===== src/rtl/fp_pkg.sv =====
// Shared floating-point definitions for the integer-to-float converter and
// the floating-point comparator that consumes its results.
package fp_pkg;

    // IEEE 754 single-precision field layout
    localparam int FP_WIDTH   = 32;
    localparam int EXP_WIDTH  = 8;
    localparam int FRAC_WIDTH = 23;
    localparam int EXP_BIAS   = 127;
    localparam int SIGN_BIT   = FP_WIDTH - 1;

    // Exponent of a value whose leading one sits at bit 31 of the magnitude
    localparam logic [EXP_WIDTH-1:0] EXP_INT_MSB = EXP_WIDTH'(EXP_BIAS + 31);

    // Zero always converts to positive zero
    localparam logic [FP_WIDTH-1:0] POS_ZERO = 32'h0000_0000;

    typedef enum logic [1:0] {
        IDLE,
        NORM,
        ROUND,
        DONE
    } conv_state_e;

    typedef struct packed {
        logic                  sign;
        logic [EXP_WIDTH-1:0]  exp;
        logic [FRAC_WIDTH-1:0] frac;
    } fp32_t;

endpackage


===== src/rtl/fp_round_nearest_even.sv =====
// Round-to-nearest-even for a 23-bit fraction given guard and sticky bits.
// A carry out of the fraction bumps the exponent; the fraction then wraps to
// zero, which is exactly the next power of two.
module fp_round_nearest_even
    import fp_pkg::*;
(
    input  logic [FRAC_WIDTH-1:0] mant_i,
    input  logic                  guard_i,
    input  logic                  sticky_i,
    input  logic [EXP_WIDTH-1:0]  exp_i,
    output logic [FRAC_WIDTH-1:0] mant_o,
    output logic [EXP_WIDTH-1:0]  exp_o
);

    logic                round_up;
    logic [FRAC_WIDTH:0] mant_sum;

    // Round up above the halfway point, or at a tie when the fraction is odd
    always_comb begin
        round_up = guard_i & (sticky_i | mant_i[0]);
        mant_sum = {1'b0, mant_i} + (FRAC_WIDTH + 1)'(round_up);
        mant_o   = mant_sum[FRAC_WIDTH-1:0];
        exp_o    = exp_i + EXP_WIDTH'(mant_sum[FRAC_WIDTH]);
    end

endmodule


===== src/rtl/int_to_float_converter.sv =====
// Converts a signed 32-bit integer to IEEE 754 single precision. The
// magnitude is normalised one bit per cycle, then rounded to nearest-even.
// Ready/valid handshakes on both sides; all outputs come straight from flops.
module int_to_float_converter
    import fp_pkg::*;
#(
    parameter int WIDTH = 32
) (
    input  logic             clk,
    input  logic             reset,
    input  logic             in_valid,
    output logic             in_ready,
    input  logic [WIDTH-1:0] in_data,
    output logic             out_valid,
    input  logic             out_ready,
    output logic [WIDTH-1:0] out_result
);

    conv_state_e           state_q, state_d;
    logic                  in_ready_q, in_ready_d;
    logic                  out_valid_q, out_valid_d;
    logic [WIDTH-1:0]      result_q;
    logic                  sign_q;
    logic [WIDTH-1:0]      mag_q;
    logic [EXP_WIDTH-1:0]  exp_q;

    logic                  accept;
    logic                  in_is_zero;
    logic [WIDTH-1:0]      in_mag;
    logic [FRAC_WIDTH-1:0] rnd_mant;
    logic [EXP_WIDTH-1:0]  rnd_exp;

    // Operand acceptance and magnitude; negating 0x80000000 wraps back to
    // itself, which is the correct unsigned magnitude 2^31
    always_comb begin
        accept     = (state_q == IDLE) && in_valid && in_ready_q;
        in_is_zero = (in_data == '0);
        in_mag     = in_data[WIDTH-1] ? (~in_data + 1'b1) : in_data;
    end

    fp_round_nearest_even u_round (
        .mant_i   (mag_q[WIDTH-2 -: FRAC_WIDTH]),
        .guard_i  (mag_q[WIDTH-FRAC_WIDTH-2]),
        .sticky_i (|mag_q[WIDTH-FRAC_WIDTH-3:0]),
        .exp_i    (exp_q),
        .mant_o   (rnd_mant),
        .exp_o    (rnd_exp)
    );

    // State register
    // NOTE: sequential state uses non-blocking assignments so every flop
    // samples pre-edge values regardless of block ordering.
    always_ff @(posedge clk) begin
        if (reset) begin
            state_q <= IDLE;
        end else begin
            state_q <= state_d;
        end
    end

    // Next-state logic
    // NOTE: defaults at the top of each combinational block prevent latches.
    always_comb begin
        state_d = state_q;
        case (state_q)
            IDLE:  if (accept) state_d = in_is_zero ? DONE : NORM;
            NORM:  if (mag_q[WIDTH-1]) state_d = ROUND;
            ROUND: state_d = DONE;
            DONE:  if (out_ready) state_d = IDLE;
            default: state_d = IDLE;
        endcase
    end

    // Handshake outputs follow the upcoming state so they can be registered
    always_comb begin
        in_ready_d  = (state_d == IDLE);
        out_valid_d = (state_d == DONE);
    end

    // Handshake flops and datapath: capture, shift-normalise, round
    always_ff @(posedge clk) begin
        if (reset) begin
            in_ready_q  <= 1'b0;
            out_valid_q <= 1'b0;
            result_q    <= POS_ZERO;
            sign_q      <= 1'b0;
            mag_q       <= '0;
            exp_q       <= '0;
        end else begin
            in_ready_q  <= in_ready_d;
            out_valid_q <= out_valid_d;
            case (state_q)
                IDLE: begin
                    if (accept) begin
                        sign_q <= in_data[WIDTH-1];
                        mag_q  <= in_mag;
                        exp_q  <= EXP_INT_MSB;
                        if (in_is_zero) begin
                            result_q <= POS_ZERO;
                        end
                    end
                end
                NORM: begin
                    if (!mag_q[WIDTH-1]) begin
                        mag_q <= mag_q << 1;
                        exp_q <= exp_q - 1'b1;
                    end
                end
                ROUND: begin
                    result_q <= {sign_q, rnd_exp, rnd_mant};
                end
                default: ;
            endcase
        end
    end

    assign in_ready   = in_ready_q;
    assign out_valid  = out_valid_q;
    assign out_result = result_q;

endmodule


===== config.mk =====
export PLATFORM = ihp-sg13g2
export DESIGN_NAME = int_to_float_converter
export DESIGN_NICKNAME = d
export VERILOG_FILES = /design/src/rtl/fp_pkg.sv /design/src/rtl/fp_round_nearest_even.sv /design/src/rtl/int_to_float_converter.sv
export SDC_FILE = /design/constraint.sdc
export NUM_CORES = 1
export LEC_CHECK = 0
export BUFFER_PORTS_ARGS = -buffer_cell sg13g2_buf_2
export CAP_MARGIN = 30
export CORE_UTILIZATION = 34
export DETAILED_ROUTE_END_ITERATION = 7
export GPL_TIMING_DRIVEN = 1
export REMOVE_ABC_BUFFERS = 1
export SLEW_MARGIN = 20
export SYNTH_ARGS = -nofsm -noshare
export SYNTH_HDL_FRONTEND = slang
export SYNTH_HIERARCHICAL = 1
export SYNTH_SLANG_ARGS = --single-unit

===== constraint.sdc =====
create_clock -name clk -period 4.3 [get_ports clk]
set_input_delay 0.86 -clock clk [delete_from_list [all_inputs] [get_ports clk]]
set_output_delay 0.86 -clock clk [all_outputs]
set_load 0.1 [all_outputs]

==> summary.md, run 1 <==
| Metric | Value |
|---|---|
| Status | finished with violations |
| Failing checks | fanout limit |
| Worst slew margin | 78.2% |
| Crit path max fanout | 8 |
| Antenna Nets Post-Route | 0 |
| Metal3 wire length | 9.47 mm |
| Gr ovfl total | 0 |
| Post-synthesis compound-gate area fraction | 14.9% |
| Design internal power | 0.00172 W |
| Net Switching | 0.000461 W |
| Wire length on Metal2 | 10.2 mm |
| Clock Path Buffers | 2 |
| Seq cells post-synth | 77 |
| N_diodes | 0 |
| Layout cell share with drive strength beyond 1 | 11.6% |
| GR Util All Layers | 6.84% |
| Sequential power share | 50.8% |
| Number of global-route vias before repair | 5071 |
| Peak Freq | 460 MHz |
| Critical Path Start Type | input port |
| Post-CTS Setup Bufs | 0 |
| Worst Setup SP | in_data[10] |
| Measured slew at the worst slew-check pin | 0.547 ns |
| Worst clock skew | 0.0212 ns |
| Non-filler instance count after layout | 803 |
| Register area share after synthesis | 39.5% |
| Wire length on Metal4 | 844 um |
| Starting Density | 35.1% |
| Die ar. | 41000 um2 |
| Mapped Avg Cell Area | 15.0 um2 |
| Post-synth top area share | 39.5% |
| DRC | 0 |
| Core area | 27200 um2 |
| Setup TNS | 0 ns |
| Clk network pwr share | 36.4% |
| Top post-synthesis cells by area | dfrbpq_1 40%, mux2_1 4.6%, a21o_1 4.5% |
| Worst-Skew Late Latency | 0.31 ns |
| Switching Share | 21.1% |
| Worst r2r src | mag_q[7] |
| 1st-iter DRT viols | 229 |
| Area Growth Syn to Fin | 19.5% |
| Placed cells | 783 |
| Hold_buf cts | 0 |
| WP data required | 4.48 ns |
| Root Driver | buf_8 |
| First-pass GRT wire length | 32.2 mm |
| Cell Pwr Density | 192 nW/um2 |
| Max-Cap Viols | 0 |
| Hold path start | out_result[19] |
| Clock Sinks | 77 |
| Final Max Tran Viols | 0 |
| TritonRoute pass-1 iters | 4 |
| WP data arrival | 2.35 ns |
| Final GP Congestion | 0.488 |
| Total CTS buffers | 17 |
| Area of the multi-input gates | 5200 um2 |
| Crit end category | flip-flop |
| WS Path Type | input port to flip-flop |
| Die width | 202 um |
| # IOs | 70 |
| Final setup fails | 0 |
| Simple-gate portion of the synthesized area | 28.0% |
| Yosys top cell by area | dfrbpq_1 |
| Nets@finish | 838 |
| CTS tree | built |
| Initial antenna violation count | 0 |
| H-Tree Level Count | 4 |
| Final hold violation count | 0 |
| Std-Cell Rows | 43 |
| Post-DP HPWL | 16.3 mm |
| Top_reg_cell synth | dfrbpq_1 |
| Die Y | 202 um |
| Synth warnings | 4 |
| Pin count of the biggest net entering global routing | 17 |
| Leak | 1030 nW |
| Total wire length | 20.5 mm |
| Xor-xnor portion of the synthesized cell area | 7.15% |
| Tap cells | 0 |
| Multiplexer share of the synthesized area | 4.57% |
| Max-fanout violation count | 1 |
| DR vias | 4813 |
| Hold Crit Class | flip-flop to flip-flop |
| Logic pwr share | 12.8% |
| RSZ-0062 raised after global routing | no |
| Post-Syn Instances | 636 |
| Largest family of logic cells by synthesized area | simple AND/OR/NAND/NOR gates |
| Reg area | 3770 um2 |
| Period Utilization, post-route | 50.6% |
| Mapped cell area | 9540 um2 |
| Port bufs | 69 |
| PostCTS Resize Cnt | 0 |
| Wire per inst | 25.6 um |
| Worst-path clk slew | 0.03 ns |
| Final min period | 2.18 ns |
| FILL cells | 1739 |
| Drt via density | 5.99 |
| Netlist cell types | 33 |
| Peak supply drop | 3.50 mV |
-- flip-flops by register name (all words and copies together), names as in the netlist --
| name | cells |
|---|---|
| out_valid | 1 |
| exp_q | 8 |
| in_ready | 1 |
| mag_q | 32 |
| sign_q | 1 |
| out_result | 32 |
| state_q | 2 |
-- cell type report --
class                           count  share of cell area [%]
Multi-Input combinational cell    488                    45.6
Sequential cell                    77                    33.1
Timing Repair Buffer              115                    8.42
Clock buffer                       17                    6.57
Tie cell                           77                    4.90
Inverter                           26                    1.24
Clock inverter                      3                   0.143
-- routing by layer --
| layer | share of wire, % | global-route usage [%] | vias up |
|---|---|---|---|
| Metal5 | 0.16 | 0 | - |
| Metal4 | 4.1 | 0 | 5 |
| Metal3 | 46 | 11.6 | 90 |
| Metal2 | 50 | 16.3 | 2162 |
| Metal1 | - | - | 2556 |
-- power groups by stage --
stage	sequential [W]	clock (W)	combinational (W)
2_1_floorplan	0.00111	0	0.000177
3_3_place_gp	0.00112	0	0.000273
3_5_place_dp	0.00112	0	0.000276
4_1_cts	0.00111	0.000813	0.000277
5_1_grt	0.00112	0.000842	0.000311
6_report	0.00111	0.000796	0.000279
-- final timing paths --
kind	to	depth (start not counted)	slack, ns
worst max-delay path	out_result[28]	8	2.12
worst min-delay path	out_result[19]	1	0.31
worst max register to register	out_result[30]	6	2.41
worst min register to register	out_result[19]	1	0.31
-- synthesized netlist by cell type (3+ instances only) --
library cell  number
xnor2_1           23
buf_2             13
nand2_1           55
inv_1             26
or2_1             14
nand4_1           19
buf_8              3
a21oi_1           27
a221oi_1          10
xor2_1            24
nor2_1            33
buf_4              3
a22oi_1           15
a21o_1            34
dfrbpq_1          77
o21ai_1           46
or4_1              6
mux2_1            24
nor4_1            26
nor4_2             5
or3_1              7
nor2b_1            7
nand3_1           22
nand2b_1          14
nand3b_1           4
and2_1            42
buf_1             25
and3_1             6
nor3_1            21
-- through the flow --
step | area [um2] | setup slack [ns] | total power [W] | hold slack, ns | utilization, %
2_1_floorplan | 9680 | 1.55 | 0.00129 | 0.270 | -
3_3_place_gp | 10600 | 1.81 | 0.00139 | 0.299 | 39.2
3_5_place_dp | 10600 | 1.75 | 0.00140 | 0.301 | 39.2
4_1_cts | 11400 | 2.08 | 0.00220 | 0.309 | 42.0
5_1_grt | 11400 | 1.94 | 0.00227 | 0.317 | 42.0
6_report | 11400 | 2.12 | 0.00219 | 0.306 | 42.0
-- critical path, cell delays in order --
cell	delay [ns]
buf_2	0.09
nor4_2	0.22
nand4_1	0.25
nor2_2	0.19
a221oi_1	0.25
buf_1	0.19
buf_1	0.16
a21o_1	0.14
-- layout by cell type (no fill, tap or decap), drive strengths merged, types with 22 or more instances in the layout --
cell type | synthesis | layout
nand3 | 22 | 22
dfrbpq | 77 | 77
buf | 44 | 132
mux2 | 24 | 24
inv | 26 | 29
xnor2 | 23 | 23
tiehi | 1 | 77
a21o | 34 | 34
a21oi | 28 | 28
nor2 | 34 | 34
xor2 | 24 | 24
nor4 | 31 | 31
nand2 | 55 | 55
and2 | 42 | 42
o21ai | 46 | 46
-- cells by family after synthesis --
kind of cell	count (synthesis)
xor gates and xnor gates	47
and+or+nand+nor	284
DFF	77
AOI/OAI and AO/OA	133
buffers and inverters	70
other	1
muxes	24
(Power assumes the default switching activity.)
==> run 2: changes to the inputs <==
Settings changed: ABC_AREA set to 1.
Clock period 4.3 ns to 1.9 ns, I/O delays scaled along.
==> run 2 against run 1 <==
Against the previous run: the flow finishes with violations (fanout limit, setup timing); critical path depth is 9 higher; sequential share of layout area is 1.4 points higher; flip-flop and latch count stayed put; first-iteration DRC count stayed put; area after synthesis is 11% lower; final cell count is 4.4% higher; routed wire length is 13% lower; synthesized cell count is 5.2% lower; total power is 130% higher; critical endpoint is now out_result[30]; highest routed layer unchanged.
==> summary.md, run 2 <==
| Metric | Value |
|---|---|
| Seq cells post-synth | 77 (unchanged) |
| Status | finished with violations |
| Worst Path Buf+Inv | 3 (unchanged) |
| Port bufs | 69 (unchanged) |
| GR Util All Layers | 6.58% (-0.26 points) |
| Drt via density | 5.43 (-9.4%) |
| Slowest CP cell | nor3_2 |
| Max-Cap Viols | 0 (unchanged) |
| DP Worst Slack | -0.159 ns (-1.91 ns) |
| Post-route cell area | 10900 um2 (-4.0%) |
| Crit path max fanout | 5 (-3) |
| WP data required | 2.08 ns (-2.40 ns) |
| Clock Sinks | 77 (unchanged) |
| DRC | 0 (unchanged) |
| CP max stage delay | 0.19 ns (-0.06 ns) |
| Pin count of the biggest net entering global routing | 17 (unchanged) |
| Post-synth top area share | 44.6% (+5.1 points) |
| Total power draw | 0.00508 W (+130%) |
| Synth warnings | 4 (unchanged) |
| Std-Cell Rows | 41 (-4.7%) |
| Die Y | 193 um (-4.8%) |
| First-pass GRT wire length | 28.2 mm (-12%) |
| Leak | 881 nW (-14%) |
| Core area | 24300 um2 (-10%) |
| Commonest non-fill, non-tap cell in the layout | a21oi_1 |
| Netlist cell types | 27 (-18%) |
| Die ar. | 37100 um2 (-9.4%) |
| Post-DP HPWL | 14.2 mm (-13%) |
| Critical Path Start Type | flip-flop |
| Yosys top cell by area | dfrbpq_1 |
| WS Path Type | flip-flop to flip-flop |
| H-Tree Level Count | 4 (unchanged) |
| Cell with the most instances after synthesis | a21oi_1 |
| Hold path start | reset |
| Crit path cell chain | inv_1, nor3_2, nand4_1, nor3_2, nand4_1, buf_2, nor3_2, nand4_1, buf_2, nor3_2, nand4_1, nor3_2, nand3_1, nand2_1, nand2_1, nand2_1, a21oi_1 |
| DR vias | 4549 (-5.5%) |
| Register area share after synthesis | 44.6% (+5.1 points) |
| Final min period | 2.02 ns |
| Hold_ws | 0.268 ns (-0.0377 ns) |
| FILL cells | 1533 (-12%) |
| Internal reg-to-reg setup slack | -0.12 ns (-2.53 ns) |
| Clock Path Buffers | 2 (unchanged) |
| CP top delay family | simple AND/OR/NAND/NOR gates |
| Hold Path End | out_result[2] |
| Top post-synthesis cells by area | dfrbpq_1 45%, a21oi_1 14%, nand3_1 7.4% |
| Final hold violation count | 0 (unchanged) |
| Setup TNS | -0.390 ns (-0.390 ns) |
| Layout cell share with drive strength beyond 1 | 13.8% (+2.3 points) |
| Worst-path clk slew | 0.03 ns (about the same) |
| CTS tree | built |
| Number of global-route vias before repair | 4602 (-9.2%) |
| Tap cells | 0 (unchanged) |
| Area Growth Syn to Fin | 29.5% |
| Critical R2R Capture | out_result[30] |
| Wire per inst | 21.4 um (-17%) |
| Total wire length | 17.9 mm (-13%) |
| Nets@finish | 873 (+4.2%) |
| TritonRoute pass-1 iters | 4 (unchanged) |
| Cell Pwr Density | 464 nW/um2 (+140%) |
| Max-fanout violation count | 1 (unchanged) |
| Period Utilization, post-route | 106% |
| Final Max Tran Viols | 0 (unchanged) |
| CP most frequent cell | nor3_2 |
| Total CTS buffers | 17 (unchanged) |
| 1st-iter DRT viols | 229 (unchanged) |
| Die width | 193 um (-4.8%) |
| Top_reg_cell synth | dfrbpq_1 |
| Initial antenna violation count | 0 (unchanged) |
| Failing checks | fanout limit, setup timing |
| Hold Path Stages | 2 (+1) |
| Mapped cell area | 8460 um2 (-11%) |
| Post-Syn Instances | 603 (-5.2%) |
| Mapped Avg Cell Area | 14.0 um2 (-6.5%) |
| Hold Crit Class | input port to flip-flop |
| Measured slew at the worst slew-check pin | 0.234 ns (-0.313 ns) |
| Post-placement cell area | 10100 um2 (-4.9%) |
| Starting Density | 34.8% (-0.37 points) |
| Final GP Congestion | 0.479 (-1.9%) |
| Gr ovfl total | 0 (unchanged) |
| RSZ-0062 raised after global routing | yes |
| Worst slew margin | 90.7% (+12 points) |
| Final setup fails | 5 (+5) |
| Commonest non-fill, non-tap cells in the layout | 130 x a21oi_1, 93 x buf_1, 77 x tiehi, 76 x dfrbpq_1, 75 x buf_2 |
| Antenna Nets Post-Route | 0 (unchanged) |
| Peak supply drop | 7.45 mV (+110%) |
| Worst clock skew | 0.0101 ns (-0.0111 ns) |
| Peak Freq | 496 MHz |
| WP data arrival | 2.20 ns (-0.15 ns) |
| Worst-Skew Late Latency | 0.30 ns (about the same) |
| # IOs | 70 (unchanged) |
| Setup ws final | -0.116 ns (-2.24 ns) |
| Post-synth top cells | 131 x a21oi_1, 77 x dfrbpq_1, 69 x nand3_1 |
| Hold_buf cts | 0 (unchanged) |
| Reg2Reg Depth | 17 (+11) |
| N_diodes | 0 (unchanged) |
| Crit end category | flip-flop |
| Worst r2r src | mag_q[10] |
| Root Driver | buf_8 |
run 2: cell count changes after synthesis, sizes merged, moves of 24 or more:
| cell | change |
|---|---|
| a21oi | +103 |
| nand3 | +47 |
| and2 | -41 |
| a21o | -32 |
| nor4 | -30 |
| inv | +28 |
| mux2 | -24 |
run 2: how the worst max path moves through the flow:
stage                from        endpoint  slack (ns)  depth (start not counted)
3_5_place_dp   in_data[0]  out_result[25]       -0.16                         15
4_1_cts          mag_q[7]  out_result[30]       -0.12                         16
5_1_grt          mag_q[7]  out_result[30]       -0.30                         16
3_3_place_gp   in_data[0]  out_result[28]       -0.13                         15
6_report        mag_q[10]  out_result[30]       -0.12                         17
2_1_floorplan  state_q[0]        exp_q[7]       -1.47                         10
run 2: through the flow:
| stage | instances | utilization, % |
|---|---|---|
| detailed placement | 814 | 41.6 |
| global placement | 814 | 41.6 |
| CTS | 836 | 44.8 |
| global route | 838 | 45.0 |
| finish | 838 | 45.0 |
| floorplan | 642 | - |
run 2: layer usage:
metal	up-vias	GRT usage, %	wire, um
Metal1	2523	-	-
Metal2	1977	16.5	9860
Metal3	45	10.4	7680
Metal4	4	0	324
Metal5	-	0	28
run 2: repair_timing:
item / 4_1_cts / 5_1_grt
pin swaps: 2 / 8
gates resized for setup: 1 / 6
gates cloned: 0 / 0
setup buffers: 2 / 2
endpoints found under the setup margin: 5 / 27
run 2: kinds of logic (layout without fill, tap and decap cells):
logic type	count (synthesis)	after routing	share of synthesized area, %
buf+inv	91	250	7.40
flops	77	77	44.6
xor+xnor	19	19	3.26
compound gates	194	194	21.3
simple gates	221	221	23.3
other cells	1	77	0.0858
run 2: final cells by class:
class | instances | area [um2] | share of cell area [%]
Inverter | 54 | 294 | 2.68
Sequential cell | 77 | 3770 | 34.5
Timing Repair Buffer | 176 | 1500 | 13.7
Clock inverter | 3 | 16.3 | 0.149
Multi-Input combinational cell | 434 | 4060 | 37.1
Clock buffer | 17 | 749 | 6.84
Tie cell | 77 | 559 | 5.10
run 2: where the power goes:
group          internal, W  switching, W  total [W]
clock network      0.00126      0.000549    0.00181
registers          0.00244     0.0000973    0.00253
logic             0.000268      0.000463   0.000731
total              0.00397       0.00111    0.00508
run 2: worst reg2reg max path: cells and delay by family (launching register included):
family / cells / stage delay (ns)
DFF: 1 / 0.18
buffers and inverters: 3 / 0.28
and+or+nand+nor: 13 / 1.42
AOI/OAI and AO/OA: 1 / 0.05
